===== src/rtl/spi_reader_pkg.sv =====
// spi_reader_pkg: shared widths and types for the SPI byte reader.
//   BYTE_W   - bits per SPI byte
//   byte_t   - one byte
//   bitcnt_t - bit-position counter within a byte
package spi_reader_pkg;

    localparam int unsigned BYTE_W = 8;

    typedef logic [BYTE_W-1:0]         byte_t;
    typedef logic [$clog2(BYTE_W)-1:0] bitcnt_t;

    // Counter value on the edge that captures the final bit of a byte.
    localparam bitcnt_t LAST_BIT = bitcnt_t'(BYTE_W - 1);

endpackage : spi_reader_pkg


===== src/rtl/spi_reader_if.sv =====
// spi_reader_if: SPI slave pins plus the received-byte output.
//   cs       - chip select, active-low
//   mosi     - serial data from the master, MSB first
//   miso     - serial data to the master, MSB first
//   data     - last completely received byte
//   data_clk - byte strobe; rising edge marks data valid
// Modports: master (SPI master / byte consumer side), slave (spi_reader side).
interface spi_reader_if;
    import spi_reader_pkg::*;

    logic  cs;
    logic  mosi;
    logic  miso;
    byte_t data;
    logic  data_clk;

    modport master (
        output cs,
        output mosi,
        input  miso,
        input  data,
        input  data_clk
    );

    modport slave (
        input  cs,
        input  mosi,
        output miso,
        output data,
        output data_clk
    );

endinterface : spi_reader_if


===== src/rtl/spi_byte_reader.sv =====
// spi_byte_reader: SPI mode-0 receive path, clocked directly by the SPI clock.
//   rst_n    - asynchronous active-low reset (clears everything, data included)
//   enable   - active-low select (driven by cs); high asynchronously clears the
//              bit counter, partial byte and strobe, but keeps data
//   clk      - SPI serial clock; mosi sampled on the rising edge
//   mosi     - serial data in, MSB first
//   data_clk - high for one clk period after the bit-8 edge
//   data     - last completely received byte
module spi_byte_reader
    import spi_reader_pkg::*;
(
    input  logic  rst_n,
    input  logic  enable,
    input  logic  clk,
    input  logic  mosi,
    output logic  data_clk,
    output byte_t data
);

    // Deselect acts as a second asynchronous clear for the per-byte state.
    logic clr_n;
    assign clr_n = rst_n & ~enable;

    bitcnt_t cnt_q, cnt_d;
    // Only the first seven bits need storage; the eighth goes straight into data.
    logic [BYTE_W-2:0] shift_q, shift_d;
    byte_t             data_q, data_d;
    logic              data_clk_q, data_clk_d;
    logic              last_bit;

    always_comb begin
        last_bit   = (cnt_q == LAST_BIT);
        cnt_d      = cnt_q + bitcnt_t'(1);
        shift_d    = {shift_q[BYTE_W-3:0], mosi};
        data_clk_d = last_bit;
        data_d     = data_q;
        if (last_bit && !enable) begin
            data_d = {shift_q, mosi};
        end
    end

    always_ff @(posedge clk or negedge clr_n) begin
        if (!clr_n) begin
            cnt_q      <= '0;
            shift_q    <= '0;
            data_clk_q <= 1'b0;
        end else begin
            cnt_q      <= cnt_d;
            shift_q    <= shift_d;
            data_clk_q <= data_clk_d;
        end
    end

    always_ff @(posedge clk or negedge rst_n) begin
        if (!rst_n) begin
            data_q <= '0;
        end else begin
            data_q <= data_d;
        end
    end

    assign data_clk = data_clk_q;
    assign data     = data_q;

endmodule : spi_byte_reader


===== src/rtl/spi_reader.sv =====
// spi_reader: SPI mode-0 slave that receives bytes on mosi and, optionally,
// echoes the previously received byte on miso.
//   clk   - SPI serial clock (the only clock)
//   rst_n - asynchronous active-low reset
//   bus   - spi_reader_if.slave: cs, mosi, miso, data, data_clk
// Build option: define SPI_READER_ECHO_EN to load the transmit register with
// the last received byte; otherwise it loads 8'h00 and miso stays 0.
module spi_reader
    import spi_reader_pkg::*;
(
    input  logic         clk,
    input  logic         rst_n,
    spi_reader_if.slave  bus
);

    spi_byte_reader u_byte_reader (
        .rst_n    (rst_n),
        .enable   (bus.cs),
        .clk      (clk),
        .mosi     (bus.mosi),
        .data_clk (bus.data_clk),
        .data     (bus.data)
    );

    byte_t tx_q, tx_d;
    byte_t tx_load;

`ifdef SPI_READER_ECHO_EN
    assign tx_load = bus.data;
`else
    assign tx_load = '0;
`endif

    // data_clk is high exactly between the bit-8 rising edge and the next
    // rising edge, so the falling edge it spans is the byte-boundary edge.
    always_comb begin
        tx_d = tx_q;
        if (!bus.cs) begin
            if (bus.data_clk) begin
                tx_d = tx_load;
            end else begin
                tx_d = {tx_q[BYTE_W-2:0], 1'b0};
            end
        end
    end

    always_ff @(negedge clk or negedge rst_n) begin
        if (!rst_n) begin
            tx_q <= '0;
        end else begin
            tx_q <= tx_d;
        end
    end

    assign bus.miso = tx_q[BYTE_W-1] & ~bus.cs;

endmodule : spi_reader


===== src/flat_wrapper.sv =====
// flat-port wrapper written by rule: the top's interface ports become plain ports
module spi_reader_flat import spi_reader_pkg::*;
  (clk, rst_n, bus_cs, bus_mosi, bus_miso, bus_data, bus_data_clk);
  spi_reader_if bus_i ();
  input  logic clk;
  input  logic rst_n;
  input wire logic [$bits(bus_i.cs)-1:0] bus_cs;
  input wire logic [$bits(bus_i.mosi)-1:0] bus_mosi;
  output wire logic [$bits(bus_i.miso)-1:0] bus_miso;
  output wire logic [$bits(bus_i.data)-1:0] bus_data;
  output wire logic [$bits(bus_i.data_clk)-1:0] bus_data_clk;
  assign bus_i.cs = bus_cs;
  assign bus_i.mosi = bus_mosi;
  assign bus_miso = bus_i.miso;
  assign bus_data = bus_i.data;
  assign bus_data_clk = bus_i.data_clk;
  spi_reader u_core (.clk(clk), .rst_n(rst_n), .bus(bus_i));
endmodule

===== config.mk =====
export PLATFORM = ihp-sg13g2
export DESIGN_NAME = spi_reader_flat
export DESIGN_NICKNAME = d
export VERILOG_FILES = /design/src/rtl/spi_reader_pkg.sv /design/src/rtl/spi_reader_if.sv /design/src/rtl/spi_byte_reader.sv /design/src/rtl/spi_reader.sv /design/src/flat_wrapper.sv
export SDC_FILE = /design/constraint.sdc
export NUM_CORES = 1
export LEC_CHECK = 0
export ABC_CLOCK_PERIOD_IN_PS = 1540
export BUFFER_PORTS_ARGS = -buffer_cell sg13g2_buf_2
export CORE_AREA = 22 22 85 88
export CTS_BUF_LIST = sg13g2_buf_8 sg13g2_buf_16
export DETAILED_ROUTE_END_ITERATION = 7
export DIE_AREA = 0 0 107 110
export GPL_ROUTABILITY_DRIVEN = 0
export PLACE_DENSITY = 0.51
export SETUP_SLACK_MARGIN = 0.1
export SLEW_MARGIN = 20
export SYNTH_ARGS = -nofsm -noshare
export SYNTH_HDL_FRONTEND = slang
export SYNTH_SLANG_ARGS = --single-unit

===== constraint.sdc =====
create_clock -name clk -period 1.54 [get_ports clk]
set_input_delay 0.231 -clock clk [delete_from_list [all_inputs] [get_ports clk]]
set_output_delay 0.231 -clock clk [all_outputs]
set_load 0.01 [all_outputs]

; Word-level counts from Yosys, hierarchy flattened
; Index checks and enable logic that the tools add are counted.
[totals]
word_cells = 13
ff_bits = 27
out_inout_bits = 10
[op_classes]
bitwise_logic = 3
eq_ne = 1
reduce_logical = 2
muxes = 1
addsub = 1
[op_table]
columns = op, count
row1 = two-way mux 8 bit, 1
row2 = "adder 3 x 1 -> 3 bit, second input constant", 1
row3 = "equality test 3 bit, second input constant", 1
row4 = AND 1 bit, 2
row5 = logical AND 1 bit, 1
row6 = zero test 1 bit, 1
row7 = NOT 1 bit, 1

; Depth between registers and ports, before layout
; Gate-level depths: netlist of run 1.
[logic_depth]
depth_word = 2
mapped_depth = 4
mapped_depth_nobuf = 3

; Cells and area by module
; From an unflattened synthesis of run 1, not the netlist that was laid out.
[hier_totals]
hier_cells = 37
hier_area_um2 = 1190.2
[by_module_without_submodules]
columns = mod, area_per_inst_um2, seq_area_each_um2, cells_each, n_inst
row1 = spi_byte_reader, 1175.7, 930.8, 35, 1
row2 = spi_reader, 14.5, 0.0, 2, 1

==> results of run 1 <==
==> cell families (layout without fill, tap and decap cells) <==
family,Yosys count,after routing
other,1,1
muxes,8,8
xor gates and xnor gates,2,2
and+or+nand+nor,4,4
buffers and inverters,3,21
DFF,19,19
==> synth_stat cells <==
library cell,count,share of area [%]
dfrbpq_1,19,78
mux2_1,8,12
and3_1,1,1.1
buf_1,1,0.61
buf_8,1,2.0
inv_1,1,0.46
nand2_1,1,0.61
nor2b_1,1,0.76
nor2b_2,1,1.1
tielo,1,0.61
xnor2_1,1,1.2
xor2_1,1,1.2
==> sequential cells by signal, summed over array words and instances (netlist names) <==
name                           count
u_core.u_byte_reader.data          8
u_core.u_byte_reader.shift_q       7
u_core.u_byte_reader.data_clk      1
u_core.u_byte_reader.cnt_q         3
==> where the power goes <==
part,internal (mW),total (mW),switching (mW)
logic,0.0221,0.0414,0.0193
registers,0.663,0.671,0.00823
clock network,0.240,0.359,0.119
total,0.925,1.07,0.146
==> routing by layer <==
layer   up-vias  part of all wire, %  routed length [um]
Metal1      170                    -                   -
Metal4        0                    0                   0
Metal5        -                    0                   0
Metal3        0                   50                 782
Metal2      149                   50                 774
==> metrics by stage <==
| step | hold WS [ns] | area, um2 |
|---|---|---|
| final | 0.190 | 1410 |
| after global routing | 0.181 | 1410 |
| after CTS | 0.187 | 1410 |
| after detailed placement | 0.201 | 1280 |
| after global placement | 0.203 | 1280 |
| after floorplan | 0.193 | 1190 |
==> worst max path at each step <==
| stage | from | end | slack, ns | depth (start not counted) |
|---|---|---|---|---|
| 3_5_place_dp | rst_n | u_core.u_byte_reader.shift_q[3]$_DFF_PN0_ | 0.58 | 3 |
| 2_1_floorplan | rst_n | u_core.u_byte_reader.cnt_q[0]$_DFF_PN0_ | 0.67 | 1 |
| 6_report | u_core.u_byte_reader.cnt_q[0]$_DFF_PN0_ | u_core.u_byte_reader.data[2]$_DFFE_PN0P_ | 0.59 | 3 |
| 3_3_place_gp | u_core.u_byte_reader.cnt_q[0]$_DFF_PN0_ | u_core.u_byte_reader.data[1]$_DFFE_PN0P_ | 0.57 | 3 |
| 4_1_cts | u_core.u_byte_reader.cnt_q[0]$_DFF_PN0_ | u_core.u_byte_reader.data[2]$_DFFE_PN0P_ | 0.57 | 3 |
| 5_1_grt | u_core.u_byte_reader.cnt_q[0]$_DFF_PN0_ | u_core.u_byte_reader.data[2]$_DFFE_PN0P_ | 0.52 | 3 |
==> worst register-to-register path, delay by kind of cell (launching register included) <==
| family | cells | stage delay [ns] |
|---|---|---|
| simple gates | 2 | 0.40 |
| mux | 1 | 0.22 |
| flops | 1 | 0.21 |
==> final cells by class <==
class	count	area share [%]
repair buffers	14	8.77
flip-flops and latches	19	66.2
clock inverters	1	0.387
tie cells	1	0.516
multi-input cells	14	15.4
clock buffers	5	8.39
inverters	1	0.387
==> impl_metrics.tcl, run 1 <==
set metrics [dict create \
    routed_wl_um 1560 \
    drv_fanout 0 \
    synth.distinct_cells 12 \
    hold_depth 1 \
    ir_drop_mv 1.33 \
    r2r_end "u_core.u_byte_reader.data[2]$_DFFE_PN0P_" \
    fill_cells 253 \
    drive_above_1_share_pct 32.7 \
    slew_headroom_pct 89.7 \
    synth_area_mm2 0.00119 \
    path_class "reg2reg" \
    wl_per_cell_um 28.3 \
    finalCritPeriodShare_pct 61.4 \
    synth_simple_gate_area_share_pct 3.51 \
    slew_violations 0 \
    period_needed_ns 0.946 \
    fin_util_pct 34.8 \
    maxCapViolCount 0 \
    grtUsagemetal2_pct 4.90 \
    dieArea_mm2 0.0118 \
    holdBufCountCts 0 \
    ios 14 \
    root_buffer "buf_8" \
    fmax_mhz 1060 \
    die_x_um 107 \
    multiInputGateArea_um2 216 \
    setup_viol 0 \
    grt_max_degree 9 \
    cts_tree "done" \
    yosys_warnings 1 \
    arrival_ns 0.96 \
    post_cts_resized 0 \
    core_mm2 0.00404 \
    holdCritStartpoint "bus_mosi" \
    r2r-start "u_core.u_byte_reader.cnt_q[0]$_DFF_PN0_" \
    dp_hpwl_um 1170 \
    finalHoldViolCount 0 \
    slowest_stage "nor2b_2" \
    place_ws_ns 0.580 \
    finalPower_mw 1.07 \
    busiest_layer "Metal2" \
    yosys_register_bits 19 \
    via_per_inst 5.80 \
    worst-path-buf-inv 0 \
    vias 319 \
    reg2regPathDepth 3 \
    n_tap_cell 0 \
    worstPathRequired_ns 1.56 \
    hold_class "in2reg" \
    final_cell_count_no_fill 55 \
    leakagePower_nw 174 \
    use_metal3_pct 3.76 \
    cts_buffers 5 \
    regArea_um2 931 \
    dp_cells 49 \
    use_metal4_pct 0 \
    final_common_cell "dfrbpq_1" \
    powerDensity_mw_per_mm2 762 \
    yosys.area_share.xor_xnor_pct 2.44 \
    clock-skew-final_ns 0.000451 \
    path_clk_slew_ns 0.02 \
    rows 17 \
    cts_setup_buffers 0 \
    rsz0062_at_grt "false" \
    die_y_um 110 \
    final_cell_mix "dfrbpq_1, buf_2, mux2_1" \
    critPathCaptureType "register" \
    postSynthAreaPerCell_um2 32.2 \
    synthMuxAreaShare_pct 12.2 \
    drt.antenna.violating_nets 0 \
    first_pass_iters 2 \
    status "finished, final reports clean" \
    cp-start-kind "register" \
    htree_levels 2 \
    antenna_cells 0 \
    clk_path_buf_depth 2 \
    setup_ws_ns 0.594 \
    synth_comb_area_leader "multiplexers" \
    synth_nets 41 \
    drtIter0Drc 12 \
    cp_cell_sequence "and3_1, nor2b_2, mux2_1" \
    grt_pass1_wl_um 2460 \
    cts_sinks 19 \
    yosysSeqAreaShare_pct 78.2 \
    setup_tns_ns 0 \
    clkLatencyLatePin_ns 0.14 \
    antenna_found_initial 0 \
    syn_inst 37 \
    syn_to_final_growth_pct 18.1 \
    initial_core_util_pct 29.5 \
    slowest_delay_ns 0.26 \
    path_delay_family "simple AND/OR/NAND/NOR gates" \
    drcViolationCount 0 \
    grt_pass1_vias 348 \
    worst_hold_path.endpoint "u_core.u_byte_reader.shift_q[0]$_DFF_PN0_" \
    io_buffers 12 \
    synth_compound_gate_area_share_pct 0 \
    cp_max_fo 8 \
    rrSetupSlack_ns 0.59 \
    track_usage_pct 2.14 \
    gr-total-overflow 0 \
    max_slew.worst_pin.slew_ns 0.259 \
    fin_nets 60 \
]
No activity file was read; power rests on OpenSTA's default activity.
==> run 2: changes to the inputs <==
--- a/config.mk
+++ b/config.mk
@@ -5,14 +5,15 @@
 export SDC_FILE = /design/constraint.sdc
 export NUM_CORES = 1
 export LEC_CHECK = 0
-export ABC_CLOCK_PERIOD_IN_PS = 1540
+export ABC_AREA = 1
+export ABC_CLOCK_PERIOD_IN_PS = 800
 export BUFFER_PORTS_ARGS = -buffer_cell sg13g2_buf_2
 export CORE_AREA = 22 22 85 88
 export CTS_BUF_LIST = sg13g2_buf_8 sg13g2_buf_16
 export DETAILED_ROUTE_END_ITERATION = 7
 export DIE_AREA = 0 0 107 110
 export GPL_ROUTABILITY_DRIVEN = 0
-export PLACE_DENSITY = 0.51
+export PLACE_DENSITY = 0.54
 export SETUP_SLACK_MARGIN = 0.1
 export SLEW_MARGIN = 20
 export SYNTH_ARGS = -nofsm -noshare
==> constraint.sdc (replaced) <==
create_clock -name clk -period 0.8 [get_ports clk]
set_input_delay 0.12 -clock clk [delete_from_list [all_inputs] [get_ports clk]]
set_output_delay 0.12 -clock clk [all_outputs]
set_load 0.01 [all_outputs]
==> run 2 against run 1 <==
Against the previous run: sequential power grew 92%; sequential share of layout area shrank 6.9 points; core utilization grew 4.2 points; fmax grew 33%; die area is the same; first-iteration DRC count grew 25%; final cell count grew 42%; synthesized area grew 3.7%; combinational power grew 110%; critical path depth grew 2; critical path type unchanged; critical endpoint is now u_core.u_byte_reader.data[4]$_DFFE_PN0P_.
==> impl_metrics.tcl, run 2 <==
set metrics [dict create \
    finalPower_mw 2.09 \
    rrSetupSlack_ns 0.09 \
    cts_sinks 19 \
    root_buffer "buf_8" \
    initial_core_util_pct 30.5 \
    antenna_found_initial 0 \
    yosys_register_bits 19 \
    yosys_warnings 1 \
    drcViolationCount 0 \
    synth_nets 58 \
    path_clk_slew_ns 0.02 \
    maxCapViolCount 0 \
    finalCritPeriodShare_pct 88.7 \
    fmax_mhz 1410 \
    grt_pass1_vias 474 \
    ys.flop_type "dfrbpq_1" \
    final_cell_mix "dfrbpq_1, buf_2, nand2_1" \
    path_delay_family "simple AND/OR/NAND/NOR gates" \
    first_pass_iters 3 \
    powerDensity_mw_per_mm2 1320 \
    dieArea_mm2 0.0118 \
    worst-path-buf-inv 1 \
    path_class "reg2reg" \
    slowest_delay_ns 0.19 \
    wl_metal4_um 0 \
    antenna_cells 0 \
    worstPathRequired_ns 0.82 \
    clkLatencyLatePin_ns 0.14 \
    cp_max_fo 8 \
    slowest_stage "dfrbpq_1" \
    n_tap_cell 0 \
    setup_viol 0 \
    drt.antenna.violating_nets 0 \
    max_slew.worst_pin.slew_ns 0.229 \
    synth_top_cell_area_share_pct 75.4 \
    cp-start-kind "register" \
    setup_tns_ns 0 \
    wl_metal2_um 960 \
    io_buffers 12 \
    fill_cells 261 \
    use_metal3_pct 4.68 \
    ios 14 \
    largest_register_ffs 8 \
    clk_path_buf_depth 2 \
    via_per_inst 5.29 \
    clock-skew-final_ns 0.000826 \
    die_x_um 107 \
    drv_fanout 0 \
    synth.top_cells.by_area "dfrbpq_1, nand2_1, nand3_1, nand2_2, buf_4" \
    cts_tree "done" \
    syn_to_final_growth_pct 27.8 \
    postSynthAreaPerCell_um2 22.8 \
    rsz0062_at_grt "true" \
    final_common_cell "dfrbpq_1" \
    rows 17 \
    dp_hpwl_um 1400 \
    track_usage_pct 2.66 \
    synth.largest_area_cell "dfrbpq_1" \
    slew_violations 0 \
    drtIter0Drc 15 \
    grt_max_degree 9 \
    cpMostUsedCell "nand2_1" \
    cp_cell_sequence "nor2b_2, nand2_2, buf_8, nand2_1, nand2_1" \
    hold_class "in2reg" \
    yosysMostFrequentCell "dfrbpq_1" \
    cts_buffers 5 \
    synth.distinct_cells 13 \
    synth_area_mm2 0.00123 \
    arrival_ns 0.73 \
    use_metal4_pct 0 \
    drive_above_1_share_pct 41.0 \
    wl_metal3_um 966 \
    ir_drop_mv 13.0 \
    grt_pass1_wl_um 3060 \
    finish.instance_area_mm2 0.00158 \
    period_needed_ns 0.710 \
    yosysSeqAreaShare_pct 75.4 \
    post_dp_cell_area_mm2 0.00139 \
    slew_headroom_pct 90.9 \
    syn_inst 54 \
    core_mm2 0.00404 \
    routed_wl_um 1930 \
    status "finished, final reports clean" \
    leakagePower_nw 162 \
    gr-total-overflow 0 \
    wl_per_cell_um 24.7 \
    busiest_layer "Metal2" \
    netlist_top_cells_count "dfrbpq_1, nand2_1, nand3_1" \
    finalHoldViolCount 0 \
    grtUsagemetal2_pct 6.09 \
    vias 413 \
    die_y_um 110 \
    critPathCaptureType "register" \
    fin_nets 83 \
    fin_hold_ws_ns 0.0787 \
    htree_levels 2 \
]
-- run 2: changes by cell type in the layout (fill, tap and decap cells not counted) --
cell	delta
nand2_1	+10
mux2_1	-8
nand3_1	+8
nand2_2	+7
buf_1	+3
buf_8	+3
dfrbpq_1	-2
dfrbpq_2	+2
and3_1	-1
inv_2	+1
nor2b_1	-1
nor2b_2	+1
-- run 2: through the flow --
stage,cells,util (%),worst slack (ns)
after floorplan,54,-,0.103
final,78,39.0,0.0903
after global placement,68,34.3,0.0772
after global routing,78,39.0,0.0412
after detailed placement,68,34.3,0.0564
after CTS,77,38.1,0.0724
-- run 2: kinds of logic after synthesis --
group / Yosys count / share of synthesized area, %
xor+xnor: 2 / 2.35
other cells: 1 / 0.588
simple gates: 28 / 18.8
flops: 19 / 75.4
buf+inv: 4 / 2.79
-- run 2: what timing repair did --
action	4_1_cts	5_1_grt
pin swaps	3	5
setup buffers	3	1
resized for setup	3	4
hold buffers	0	0
setup endpoints to repair	8	8
-- run 2: worst register-to-register path: cells and delay by family, from the launching register on --
family        cells  stage delay, ns
buf+inv           1            0.09
flops             1            0.19
simple gates      4            0.32
-- run 2: metal layers --
| metal | up-vias | share of wire (%) |
|---|---|---|
| Metal5 | - | 0 |
| Metal4 | 0 | 0 |
| Metal3 | 0 | 50 |
| Metal2 | 178 | 50 |
| Metal1 | 235 | - |
-- run 2: area by class of cell --
class                      instances  area (um2)  share of cell area (%)
sequential                        19         934                    59.3
multi-input combinational         30         283                    18.0
timing repair buffer              20         216                    13.7
clock buffer                       5         118                    7.48
inverter                           2        12.7                   0.806
tie                                1        7.26                   0.460
clock inverter                     1        5.44                   0.345
-- run 2: report_power, final --
group	total [mW]	internal (mW)	switching, mW
Sequential	1.29	1.28	0.0161
Combinational	0.0870	0.0409	0.0461
Clock	0.708	0.463	0.244
Total	2.09	1.78	0.307
-- run 2: worst paths after layout --
| check | start | to | cells past startpoint |
|---|---|---|---|
| min | bus_mosi | u_core.u_byte_reader.shift_q[0]$_DFF_PN0_ | 1 |
| min reg2reg | u_core.u_byte_reader.shift_q[2]$_DFF_PN0_ | u_core.u_byte_reader.shift_q[3]$_DFF_PN0_ | 0 |
| min in group asynchronous | bus_cs | u_core.u_byte_reader.cnt_q[1]$_DFF_PN0_ | 2 |
| max | u_core.u_byte_reader.cnt_q[2]$_DFF_PN0_ | u_core.u_byte_reader.data[4]$_DFFE_PN0P_ | 5 |
| max in group asynchronous | rst_n | u_core.u_byte_reader.shift_q[4]$_DFF_PN0_ | 3 |
| max reg2reg | u_core.u_byte_reader.cnt_q[2]$_DFF_PN0_ | u_core.u_byte_reader.data[4]$_DFFE_PN0P_ | 5 |
